### config.mk
export PLATFORM = asap7
export DESIGN_NAME = rom_port_arbiter
export DESIGN_NICKNAME = d
export VERILOG_FILES = /design/src/rtl/rom_arb_pkg.sv /design/src/rtl/rom_arb_resp_reg.sv /design/src/rtl/rom_port_arbiter.sv
export SDC_FILE = /design/constraint.sdc
export NUM_CORES = 1
export LEC_CHECK = 0
export ABC_AREA = 1
export BUFFER_PORTS_ARGS = -buffer_cell BUFx2_ASAP7_75t_R
export CAP_MARGIN = 0
export CORE_MARGIN = 1
export CORE_UTILIZATION = 25
export CORNER = TC
export DETAILED_ROUTE_END_ITERATION = 10
export PLACE_DENSITY = 0.46
export SYNTH_ARGS = -nofsm -noshare
export SYNTH_HDL_FRONTEND = slang
export SYNTH_SLANG_ARGS = --single-unit
### constraint.sdc
# times in ps, capacitances in fF
create_clock -name clk -period 407 [get_ports clk]
set_clock_uncertainty 5 [all_clocks]
set_input_delay 61.05 -clock clk [delete_from_list [all_inputs] [get_ports clk]]
set_output_delay 61.05 -clock clk [all_outputs]
set_load 0.5 [all_outputs]
### src/rtl/rom_arb_pkg.sv
// Shared types and constants for the instruction-ROM port arbiter.
// Latency: none (declarations only).
// Backpressure: none (declarations only).
package rom_arb_pkg;

    // Which requester wins when IF and DM contend in the same cycle
    typedef enum logic {
        PRIO_IF = 1'b0,
        PRIO_DM = 1'b1
    } owner_t;

    // Width of the consecutive-IF-grant counter; MAX_IF_STREAK must fit in it
    localparam int STREAK_W = 4;

    // Bit positions in the per-port grant vector
    localparam int IF_PORT = 0;
    localparam int DM_PORT = 1;

endpackage

### src/rtl/rom_arb_resp_reg.sv
// Per-port response register: captures ROM data on a grant and presents it next cycle.
// Latency: 1 cycle from load to o_vld/o_dat.
// Backpressure: none; i_flush suppresses the pending pulse and keeps the last committed data.
module rom_arb_resp_reg #(
    parameter int DATA_WIDTH = 32
) (
    input  logic                  clk,
    input  logic                  rst_n,
    input  logic                  i_load,
    input  logic                  i_flush,
    input  logic [DATA_WIDTH-1:0] i_dat,
    output logic                  o_vld,
    output logic [DATA_WIDTH-1:0] o_dat
);

    logic                  r_vld;
    logic [DATA_WIDTH-1:0] r_cap;
    logic [DATA_WIDTH-1:0] r_out;
    logic                  w_commit;

    // A captured word becomes visible only if it is not flushed in its delivery cycle;
    // otherwise the consumer keeps seeing the last word it actually accepted.
    assign w_commit = r_vld & ~i_flush;
    assign o_vld    = w_commit;
    assign o_dat    = w_commit ? r_cap : r_out;

    // Capture on load, and remember the delivered word so a flush can fall back to it
    always_ff @(posedge clk or negedge rst_n) begin
        if (!rst_n) begin
            r_vld <= 1'b0;
            r_cap <= '0;
            r_out <= '0;
        end else begin
            r_vld <= i_load;
            if (i_load) begin
                r_cap <= i_dat;
            end
            if (w_commit) begin
                r_out <= r_cap;
            end
        end
    end

endmodule

### src/rtl/rom_port_arbiter.sv
// Shares one combinational-read ROM between instruction fetch (IF) and data loads (DM).
// Latency: grant is combinational; read data and rvalid appear the cycle after the grant.
// Backpressure: requesters hold req/addr until gnt; IF is favoured but DM is forced through after MAX_IF_STREAK IF grants.
module rom_port_arbiter
    import rom_arb_pkg::*;
#(
    parameter int DATA_WIDTH    = 32,
    parameter int ADDR_WIDTH    = 10,
    parameter int MAX_IF_STREAK = 4
) (
    input  logic                  clk,
    input  logic                  rst_n,
    input  logic                  if_req,
    input  logic [ADDR_WIDTH-1:0] if_addr,
    output logic                  if_gnt,
    input  logic                  if_flush,
    output logic                  if_rvalid,
    output logic [DATA_WIDTH-1:0] if_rdata,
    input  logic                  dm_req,
    input  logic [ADDR_WIDTH-1:0] dm_addr,
    output logic                  dm_gnt,
    output logic                  dm_rvalid,
    output logic [DATA_WIDTH-1:0] dm_rdata,
    output logic [ADDR_WIDTH-1:0] rom_a,
    input  logic [DATA_WIDTH-1:0] rom_rd
);

    localparam logic [STREAK_W-1:0] LP_STREAK_LAST = STREAK_W'(MAX_IF_STREAK - 1);
    localparam logic [STREAK_W-1:0] LP_STREAK_SAT  = {STREAK_W{1'b1}};

    owner_t                r_owner;
    owner_t                w_owner_nxt;
    logic [STREAK_W-1:0]   r_streak;
    logic [STREAK_W-1:0]   w_streak_nxt;
    logic [ADDR_WIDTH-1:0] r_last_addr;
    logic [ADDR_WIDTH-1:0] w_rom_a;
    logic [1:0]            w_gnt;

    // Grant: DM wins when it owns priority or IF is idle; grants are held off during reset
    always_comb begin
        w_gnt = '0;
        if (rst_n) begin
            if (dm_req && ((r_owner == PRIO_DM) || !if_req)) begin
                w_gnt[DM_PORT] = 1'b1;
            end else if (if_req) begin
                w_gnt[IF_PORT] = 1'b1;
            end
        end
    end

    assign if_gnt = w_gnt[IF_PORT];
    assign dm_gnt = w_gnt[DM_PORT];

    // ROM address follows the granted port, otherwise parks on the last granted address
    always_comb begin
        w_rom_a = r_last_addr;
        if (w_gnt[IF_PORT]) begin
            w_rom_a = if_addr;
        end else if (w_gnt[DM_PORT]) begin
            w_rom_a = dm_addr;
        end
    end

    assign rom_a = w_rom_a;

    // Owner next state: hand priority to DM once IF has used up its streak against a waiting DM
    always_comb begin
        w_owner_nxt = r_owner;
        case (r_owner)
            PRIO_IF: begin
                if (w_gnt[IF_PORT] && dm_req && (r_streak == LP_STREAK_LAST)) begin
                    w_owner_nxt = PRIO_DM;
                end
            end
            PRIO_DM: begin
                // Either DM got its slot or it withdrew; both return priority to IF
                if (w_gnt[DM_PORT] || !dm_req) begin
                    w_owner_nxt = PRIO_IF;
                end
            end
            default: w_owner_nxt = PRIO_IF;
        endcase
    end

    // Streak counts IF grants that made DM wait; any DM grant or DM idle cycle resets it
    always_comb begin
        w_streak_nxt = r_streak;
        if (w_gnt[DM_PORT] || !dm_req) begin
            w_streak_nxt = '0;
        end else if (w_gnt[IF_PORT] && (r_streak != LP_STREAK_SAT)) begin
            w_streak_nxt = r_streak + 1'b1;
        end
    end

    // Arbitration state and parked ROM address
    always_ff @(posedge clk or negedge rst_n) begin
        if (!rst_n) begin
            r_owner     <= PRIO_IF;
            r_streak    <= '0;
            r_last_addr <= '0;
        end else begin
            r_owner  <= w_owner_nxt;
            r_streak <= w_streak_nxt;
            if (|w_gnt) begin
                r_last_addr <= w_rom_a;
            end
        end
    end

    rom_arb_resp_reg #(
        .DATA_WIDTH (DATA_WIDTH)
    ) u_if_resp (
        .clk     (clk),
        .rst_n   (rst_n),
        .i_load  (w_gnt[IF_PORT]),
        .i_flush (if_flush),
        .i_dat   (rom_rd),
        .o_vld   (if_rvalid),
        .o_dat   (if_rdata)
    );

    rom_arb_resp_reg #(
        .DATA_WIDTH (DATA_WIDTH)
    ) u_dm_resp (
        .clk     (clk),
        .rst_n   (rst_n),
        .i_load  (w_gnt[DM_PORT]),
        .i_flush (1'b0),
        .i_dat   (rom_rd),
        .o_vld   (dm_rvalid),
        .o_dat   (dm_rdata)
    );

endmodule

### Yosys cells after proc, flatten, opt, wreduce, memory -nomap -nowiden

Index checks and enable logic that the tools add are counted.

* register bits: 145

* bitwise logic cells: 3
* add/subtract/negate cells: 1
* equality and inequality tests: 2
* reductions and logical operators: 10
* multiplexer cells: 13

Operators with widths (count)
* $mux 32: 2
* $mux 10: 2
* $mux 4: 2
* $mux 1: 5
* $add 4x1->4 const B: 1
* $eq 4x2->1 const B: 1
* $logic_and 1x1->1: 4
* $ne 4x4->1 const B: 1
* $logic_not 1->1: 2
* $logic_or 1x1->1: 2
* $mux 2: 1
* $not 1->1: 2
* $pmux 1 s2: 1
* $reduce_bool 2->1: 1
* $reduce_or 2->1: 1
* $and 1x1->1: 1

### Depth between registers and ports, before layout

Gate-level depths: netlist of run 1.

* word-level depth: 9
* gate-level depth with buffers: 7
* mapped depth without buffers: 6

### Modules after synthesis

From an unflattened synthesis of run 1, not the netlist that was laid out.

* cell total of the unflattened synthesis: 728
* area total of the unflattened synthesis: 110.473 µm²

Modules (own cells, without submodules)
* rom_arb_resp_reg: sequential area each 24.640 µm², cells each 309, instances 2, area each 48.114 µm²
* rom_port_arbiter: sequential area each 5.686 µm², cells each 110, instances 1, area each 14.245 µm²

### Worst setup path before layout of run 1

Ideal clock, no wire load.

* path kind: reg2out
* from: register r_owner
* to: output port rom_a[1]
* stages on the path, launching flop included: 8
* required time: 341.0 ps
* buffers on the path: 1
* data arrival time: 197.1 ps
* slack: 143.9 ps
* path through: DFFASRHQNx1 -> AND2x4 -> NOR2x2 -> NAND2x2 -> INVx3 -> BUFx12f -> NAND2x2 -> NAND3x1

* longest elaborated chain between the ends: 6
* elaborated cells on any way between the ends: 7
* those cells by class: mux (5); reduce/logical (2)

Ends and longest elaborated chain
* start, declared: RTL line rom_port_arbiter.sv:31 `owner_t r_owner;`
* start signal, assigned: RTL line rom_port_arbiter.sv:102 `r_owner <= w_owner_nxt;`
* $logic_or 1x1->1: RTL line rom_port_arbiter.sv:43 `if (dm_req && ((r_owner == PRIO_DM) || !if_req)) begin`
* $logic_and 1x1->1: RTL line rom_port_arbiter.sv:43
* $mux 1: RTL line rom_port_arbiter.sv:43
* $mux 2: RTL line rom_port_arbiter.sv:42 `if (rst_n) begin`
* via dm_gnt: RTL line rom_port_arbiter.sv:21 `output logic dm_gnt,`
* $mux 10: RTL line rom_port_arbiter.sv:59 `end else if (w_gnt[DM_PORT]) begin`
* $mux 10: RTL line rom_port_arbiter.sv:57 `if (w_gnt[IF_PORT]) begin`
* end, declared: RTL line rom_port_arbiter.sv:24 `output logic [ADDR_WIDTH-1:0] rom_a,`

The timed path passes the listed nets, and every way through them passes these cells.

### Worst setup path in the final report of run 1

* from: register r_owner
* to: output port rom_a[9]

* longest elaborated chain between the ends: 6
* elaborated cells on any way between the ends: 7
* those cells by class: mux (5); reduce/logical (2)

Ends and longest elaborated chain (RTL line)
* $logic_or 1x1->1 *: rom_port_arbiter.sv:43
* $logic_and 1x1->1 *: rom_port_arbiter.sv:43
* $mux 1: rom_port_arbiter.sv:43
* $mux 2 *: rom_port_arbiter.sv:42
* $mux 10: rom_port_arbiter.sv:59
* $mux 10 *: rom_port_arbiter.sv:57

Mark *: on every way between the ends. The rest lies on a longest branch, timed or not.

==> results of run 1 <==
-- report_power, final --
| group | internal, mW | switching [mW] |
|---|---|---|
| Combinational | 0.131 | 0.126 |
| Clock | 0.270 | 0.168 |
| Sequential | 0.443 | 0.0383 |
| Total | 0.844 | 0.333 |
-- synth_stat cells, drive strengths merged --
cell type,n,area share (%)
INV,48,2.3
XOR2,2,0.34
DFFASRHQN,145,59
AOI21,6,0.75
NAND2,46,4.9
NAND3,19,3.3
BUF,34,3.2
TIEHI,1,0.047
OAI21,35,4.4
OA21,4,0.44
AND3,29,2.7
AND2,6,0.62
AO21,93,8.8
AND4,1,0.11
NOR2,68,6.4
OR3,32,3.0
-- worst paths after layout --
kind / endpoint / slack (ps) / cells past startpoint / startpoint
min: u_if_resp.r_cap[14] / 9 / 3 / rom_rd[14]
max: rom_a[9] / 25 / 7 / r_owner
max reg2reg: u_if_resp.r_cap[21] / 110 / 6 / r_owner
min reg2reg: u_if_resp.r_out[31] / 49 / 1 / u_if_resp.r_out[31]
max in group asynchronous: u_dm_resp.r_out[19] / 291 / 3 / rst_n
min in group asynchronous: u_dm_resp.r_cap[14] / 21 / 3 / rst_n
-- per-layer routing --
| metal | wire [um] | GRT usage (%) | vias to the layer above |
|---|---|---|---|
| M7 | 0 | 0 | - |
| M6 | 0 | 0 | 0 |
| M5 | 80 | 2.04 | 0 |
| M4 | 152 | 2.37 | 81 |
| M3 | 1020 | 11.2 | 271 |
| M2 | 893 | 13.5 | 3616 |
| M1 | - | - | 2385 |
-- sequential cells by signal, summed over array words and instances, names as in the netlist --
name             flops
u_dm_resp.r_out     32
u_if_resp.r_cap     32
r_owner              1
r_last_addr         10
u_dm_resp.r_vld      1
r_streak             4
u_if_resp.r_out     32
u_dm_resp.r_cap     32
u_if_resp.r_vld      1
-- worst register-to-register path: cells and delay by family (launching register included) --
kind                   cells  stage delay (ps)
flip-flops                 1               73
AO/OA/AOI/OAI              2               42
buffers and inverters      2               62
AND/OR/NAND/NOR            2               95
-- cell type report --
| cell class | count | area share (%) |
|---|---|---|
| tie | 145 | 5.18 |
| sequential | 145 | 44.9 |
| inverter | 48 | 1.77 |
| multi-input combinational | 341 | 27.2 |
| clock buffer | 27 | 4.32 |
| tap | 142 | 3.38 |
| clock inverter | 4 | 0.298 |
| timing repair buffer | 209 | 12.9 |
-- kinds of logic after synthesis --
family,count (synthesis),share of synthesized area (%)
simple gates,201,21.0
flops,145,58.8
compound gates,138,14.3
buf+inv,82,5.50
xor+xnor,2,0.343
other cells,1,0.0468
-- metrics by stage --
step	std cells	area (um2)	hold WS (ps)	utilization [%]	setup WS, ps
floorplan	713	99.8	34.9	-	144
global placement	971	112	48.9	30.4	68.2
detailed placement	971	112	49.3	30.4	63.5
CTS	1056	122	4.51	33.0	4.92
global route	1061	122	0.672	33.1	4.00
finish	1061	122	9.27	33.1	25.0
-- repair_timing --
| action | 4_1_cts | 5_1_grt |
|---|---|---|
| resized for setup | 0 | 1 |
| pin swaps | 1 | 0 |
| endpoints found under the setup margin | 1 | 13 |
| setup buffers | 1 | 5 |
| hold buffers | 53 | 0 |
| hold endpoints to repair | 53 | 0 |
-- cell usage in the layout (no fill, tap or decap), drive strengths merged --
cell type  instances
NAND2             46
DFFASRHQN        145
OAI21             35
TIEHI            145
AND4               1
INV               52
AND3              29
XOR2               2
AO21              93
AND2               6
BUF              236
NAND3             19
AOI21              6
OR3               32
NOR2              68
OA21               4
==> flow_metrics.py, run 1 <==
metrics = {
    "outcome": {
        "outcome": "completed",
    },
    "cts": {
        "cts_root_buffer": "BUFx4",
        "numCtsBuffers": 17,
        "clock_tree.buffer_depth": 2,
        "cts.reportedPaths.clkPinSlew_ps": 16,
        "clk_latency_ps": 86,
        "cts_tree": "done",
        "clock_sinks": 145,
        "total_number_of_h_tree_levels": 4,
    },
    "route": {
        "detail_route.drc_violations": 0,
        "drt_first_pass_iters": 4,
        "drt-vias-per-instance": 5.99,
        "antenna_violating_nets_post_route": 0,
        "count_of_vias_placed_by_the_detailed_router": 6353,
        "drt_wl_total_um": 2150,
        "wl_per_cell_um": 2.02,
        "initialDrtViolationCount": 220,
    },
    "sta": {
        "final.min_clock_period_ps": 382,
        "report.final.slew_viol_count": 0,
        "total_negative_setup_slack_ps": 0,
        "upper_clock_frequency_limit_mhz": 2620,
        "setup_repair_after_global_routing_missed_its_margin": "false",
        "setup_viol_count_final": 0,
        "worst_slew_margin_rel_pct": 42.4,
        "worstMarginPinSlew_ps": 184,
        "period_utilization_pct": 93.8,
        "hold_violations": 0,
    },
    "layout": {
        "ratio_of_cells_with_drive_above_1_in_the_final_layout_pct": 29.4,
        "multi_input_area_um2": 33.3,
        "fillerInstances": 1775,
        "fin_nets": 964,
        "diodes": 0,
        "seq_area_um2": 55.0,
        "layout-area-overhead-vs-synth_pct": 31.0,
    },
    "critical_path": {
        "startpoint_type": "flip-flop",
        "crit_path_max_fanout": 13,
        "cp_num_buf_inv": 2,
        "cp.required_ps": 341,
        "critical_path.cell_chain": "AND2x4 > NOR2x2 > NAND2x2 > INVx3 > NAND2x1 > NAND3x1 > BUFx2",
        "criticalPathCategory": "reg2out",
        "critical-path-max-stage-delay_ps": 73,
        "critical-path-slowest-cell": "DFFASRHQNx1",
        "critPathTopFamily": "simple AND/OR/NAND/NOR gates",
        "crit_path_end_kind": "primary output",
        "critPathArrivalTime_ps": 316,
    },
    "yosys": {
        "post_synth_instance_area_um2": 93.5,
        "synth_cell_types": 26,
        "syn-mean-instance-area_um2": 0.164,
        "synth.yosys.seq_area_share_pct": 58.8,
        "number_of_standard_cells_after_synthesis": 569,
        "ys_warn_count": 1,
        "ys_seq_elements": 145,
    },
    "floorplan": {
        "die_width_um": 21.3,
        "dieHeight_um": 21.3,
        "core-area_um2": 370,
        "design.portCount": 135,
        "rows": 71,
        "floorplan.initialDensity_pct": 25.3,
        "die_area_um2": 455,
    },
    "global_routing": {
        "grt_usage_pct": 5.90,
        "global_route_wire_length_before_repair_um": 3330,
        "grt_pass1_vias": 5951,
        "grt_start_max_net_pins": 61,
        "grt_remaining_overflow": 0,
    },
    "pwr": {
        "total_power_mw": 1.18,
        "ir_drop_mv": 2.75,
        "power-per-cell-area_nw_per_um2": 9610,
        "power_leakage_nw": 78.5,
    },
    "place": {
        "dp_hpwl_um": 1460,
        "io_buffers": 134,
        "gpl.final_weighted_congestion": 0.531,
    },
    "min_path": {
        "hold_path_class": "in2reg",
    },
    "job": {
        "max_cap_viol_count": 0,
    },
}
No activity file was read; power rests on OpenSTA's default activity.
==> run 2: changes to the inputs <==
--- a/config.mk
+++ b/config.mk
@@ -15,4 +15,6 @@
 export PLACE_DENSITY = 0.46
 export SYNTH_ARGS = -nofsm -noshare
 export SYNTH_HDL_FRONTEND = slang
+export SYNTH_HIERARCHICAL = 1
+export SYNTH_MINIMUM_KEEP_SIZE = 0
 export SYNTH_SLANG_ARGS = --single-unit
==> run 2 against run 1 <==
Against the previous run:
- critical path depth is 3 lower
- hold slack improved by 1.5 ps
- largest cell class unchanged
- critical path type unchanged
- global-route usage is 0.15 points higher
- sequential power grew 1%
- area after synthesis up 18%
- fmax down 0.89%
- sequential share of layout area down 6.2 points
- critical endpoint is now dm_rdata[24]
- design area rose by 16%
- synthesized cell count is 28% higher
- worst setup slack worse by 3.4 ps
- non-clock buffer count up 52
==> flow_metrics.py, run 2 <==
metrics = {
    "min_path": {
        "hold_path_class": "in2async",
    },
    "critical_path": {
        "rrSetupSlack_ps": 128,
        "critical_path.reg2reg.startpoint": "r_owner",
        "worst_setup_path_startpoint": "u_dm_resp/r_vld",
        "worstRegToRegCells": 6,
        "crit_path_max_fanout": 32,
        "worst_setup_path_endpoint": "dm_rdata[24]",
        "criticalPathCategory": "reg2out",
        "cp.required_ps": 341,
        "startpoint_type": "flip-flop",
        "crit_path_end_kind": "primary output",
        "critPathArrivalTime_ps": 319,
        "regToRegEndpoint": "u_dm_resp/r_cap[13]",
    },
    "pwr": {
        "total_power_mw": 1.26,
        "comb_pwr_share_pct": 30.6,
        "switching_power_mw": 0.439,
        "p_sw_share_pct": 34.7,
        "internal-power_mw": 0.825,
        "power_leakage_nw": 93.1,
        "ir_drop_mv": 3.07,
        "share_seq_of_total_power_pct": 38.5,
        "power-per-cell-area_nw_per_um2": 8890,
        "power.clock.fraction_pct": 30.8,
    },
    "cts": {
        "total_number_of_h_tree_levels": 4,
        "cts_root_buffer": "BUFx4",
        "clock_sinks": 145,
        "clock_tree.buffer_depth": 2,
        "clk_latency_ps": 96,
        "cts_tree": "done",
        "numCtsBuffers": 17,
        "cts.reportedPaths.clkPinSlew_ps": 16,
    },
    "yosys": {
        "ys_seq_elements": 145,
        "synthDominantAreaCellType": "DFFASRHQNx1",
        "synth.most_common_cell": "INVx1",
        "synth_commonest_cells": "INVx1, DFFASRHQNx1, NAND2x2",
        "ys_dominant_reg_cell": "DFFASRHQNx1",
        "synthArstFlopShare_pct": 100,
        "post-synth-top-area-fraction_pct": 49.8,
        "post_synth_instance_area_um2": 110,
        "synth_cell_types": 23,
        "number_of_standard_cells_after_synthesis": 728,
        "synth.yosys.seq_area_share_pct": 49.8,
        "syn-mean-instance-area_um2": 0.152,
        "ys_warn_count": 34,
        "netlist_top_cells_area": "DFFASRHQNx1, NAND2x2, OAI21x1",
    },
    "sta": {
        "setup_repair_after_global_routing_missed_its_margin": "false",
        "setup_viol_count_final": 0,
        "report.final.slew_viol_count": 0,
        "upper_clock_frequency_limit_mhz": 2590,
        "worstMarginPinSlew_ps": 134,
        "final.min_clock_period_ps": 385,
        "period_utilization_pct": 94.7,
        "hold_violations": 0,
        "worst_slew_margin_rel_pct": 58.2,
        "total_negative_setup_slack_ps": 0,
    },
    "floorplan": {
        "core-area_um2": 436,
        "floorplan.initialDensity_pct": 25.4,
        "die_width_um": 23.0,
        "dieHeight_um": 23.0,
        "die_area_um2": 530,
        "rows": 77,
        "design.portCount": 135,
    },
    "route": {
        "drt_wl_total_um": 2490,
        "drt-vias-per-instance": 5.57,
        "count_of_vias_placed_by_the_detailed_router": 7126,
        "antenna_violating_nets_post_route": 0,
        "initialDrtViolationCount": 51,
        "detail_route.drc_violations": 0,
        "wl_per_cell_um": 1.95,
        "drt_first_pass_iters": 4,
    },
    "layout": {
        "fin_nets": 1169,
        "diodes": 0,
        "layout.cells.most_common": "BUFx2",
        "ratio_of_cells_with_drive_above_1_in_the_final_layout_pct": 37.3,
        "layout_common_cells": "BUFx2, INVx1, DFFASRHQNx1, TIEHIx1, NAND2x2",
        "layout-area-overhead-vs-synth_pct": 28.7,
    },
    "global_routing": {
        "busiest_layer": "M2",
        "grt_usage_pct": 6.05,
        "grt_pass1_vias": 6894,
        "grt_start_max_net_pins": 113,
        "grtUsagem3_pct": 11.2,
        "m2_usage_pct": 13.8,
        "global_route_wire_length_before_repair_um": 3860,
        "gr_util_m4_pct": 2.71,
        "grt_remaining_overflow": 0,
    },
    "place": {
        "dp_hpwl_um": 1620,
        "gpl.final_weighted_congestion": 0.521,
        "io_buffers": 134,
    },
    "job": {
        "max_cap_viol_count": 0,
    },
    "outcome": {
        "outcome": "completed",
    },
}
## run 2: cell types whose count changed in the layout (fill, tap and decap cells not counted), moves of 29 or more
cell,delta
BUFx2,+52
INVx1,+101
OAI21x1,+31
AND3x1,-29
OR3x1,-32
NAND2x2,+108
## run 2: cell type report
class,instances,area [um2]
flip-flops and latches,145,55.0
clock buffers,18,3.57
clock inverters,14,1.50
inverters,146,6.39
tie cells,146,6.39
multi-input cells,395,44.6
repair buffers,261,20.3
well taps,154,4.49
fillers,2110,293
## run 2: worst min path at each step
stage / depth (start not counted) / from / endpoint
floorplan: 0 / rst_n / r_last_addr[0]
global placement: 3 / u_if_resp/r_out[30] / u_if_resp/r_out[30]
detailed placement: 3 / u_if_resp/r_out[8] / u_if_resp/r_out[8]
CTS: 3 / rom_rd[20] / u_dm_resp/r_cap[20]
global route: 3 / dm_req / r_owner
finish: 2 / rst_n / u_if_resp/r_out[16]
## run 2: worst max-delay path, stage by stage, from the launching register on
cell and delay [ps]:
DFFASRHQNx1 70, BUFx4 72, OAI21x1 37, NAND2x2 14, BUFx2 20
## run 2: per-layer routing
| layer | routed length (um) | vias up | part of all wire, % |
|---|---|---|---|
| M4 | 157 | 97 | 6.3 |
| M7 | 0 | - | 0 |
| M5 | 95 | 0 | 3.8 |
| M6 | 0 | 0 | 0 |
| M3 | 1170 | 278 | 47 |
| M2 | 1070 | 3963 | 43 |
| M1 | - | 2788 | - |
## run 2: logic make-up after synthesis
family	after synthesis	share of synthesized area (%)
and+or+nand+nor	247	25.9
buffers and inverters	185	10.0
AOI/OAI and AO/OA	145	13.8
DFF	145	49.8
other	4	0.158
xor gates and xnor gates	2	0.290
## run 2: repair_timing
item / in CTS / in global routing
setup buffers: 4 / 1
gates cloned: 4 / 0
pin swaps: 3 / 0
hold endpoints to repair: 74 / 4
endpoints found under the setup margin: 11 / 33
gates resized for setup: 9 / 3
hold buffers: 103 / 2
## run 2: per-stage QoR
stage               std cells  utilization [%]  setup slack (ps)  instance area [um2]  hold slack (ps)
detailed placement       1133             29.4              69.5                  128             60.7
floorplan                 870                -               129                  117             34.9
finish                   1279             32.6              21.6                  142             10.8
CTS                      1276             32.6              7.04                  142            0.517
global route             1279             32.6             0.119                  142             1.19
global placement         1133             29.4              70.9                  128             60.1
## run 2: power by group through the flow
stage	Sequential [mW]	Combinational, mW	Clock (mW)
final	0.487	0.387	0.390
after global placement	0.495	0.367	0
after detailed placement	0.495	0.369	0
after global routing	0.491	0.415	0.419
after floorplan	0.491	0.272	0
after CTS	0.487	0.393	0.404
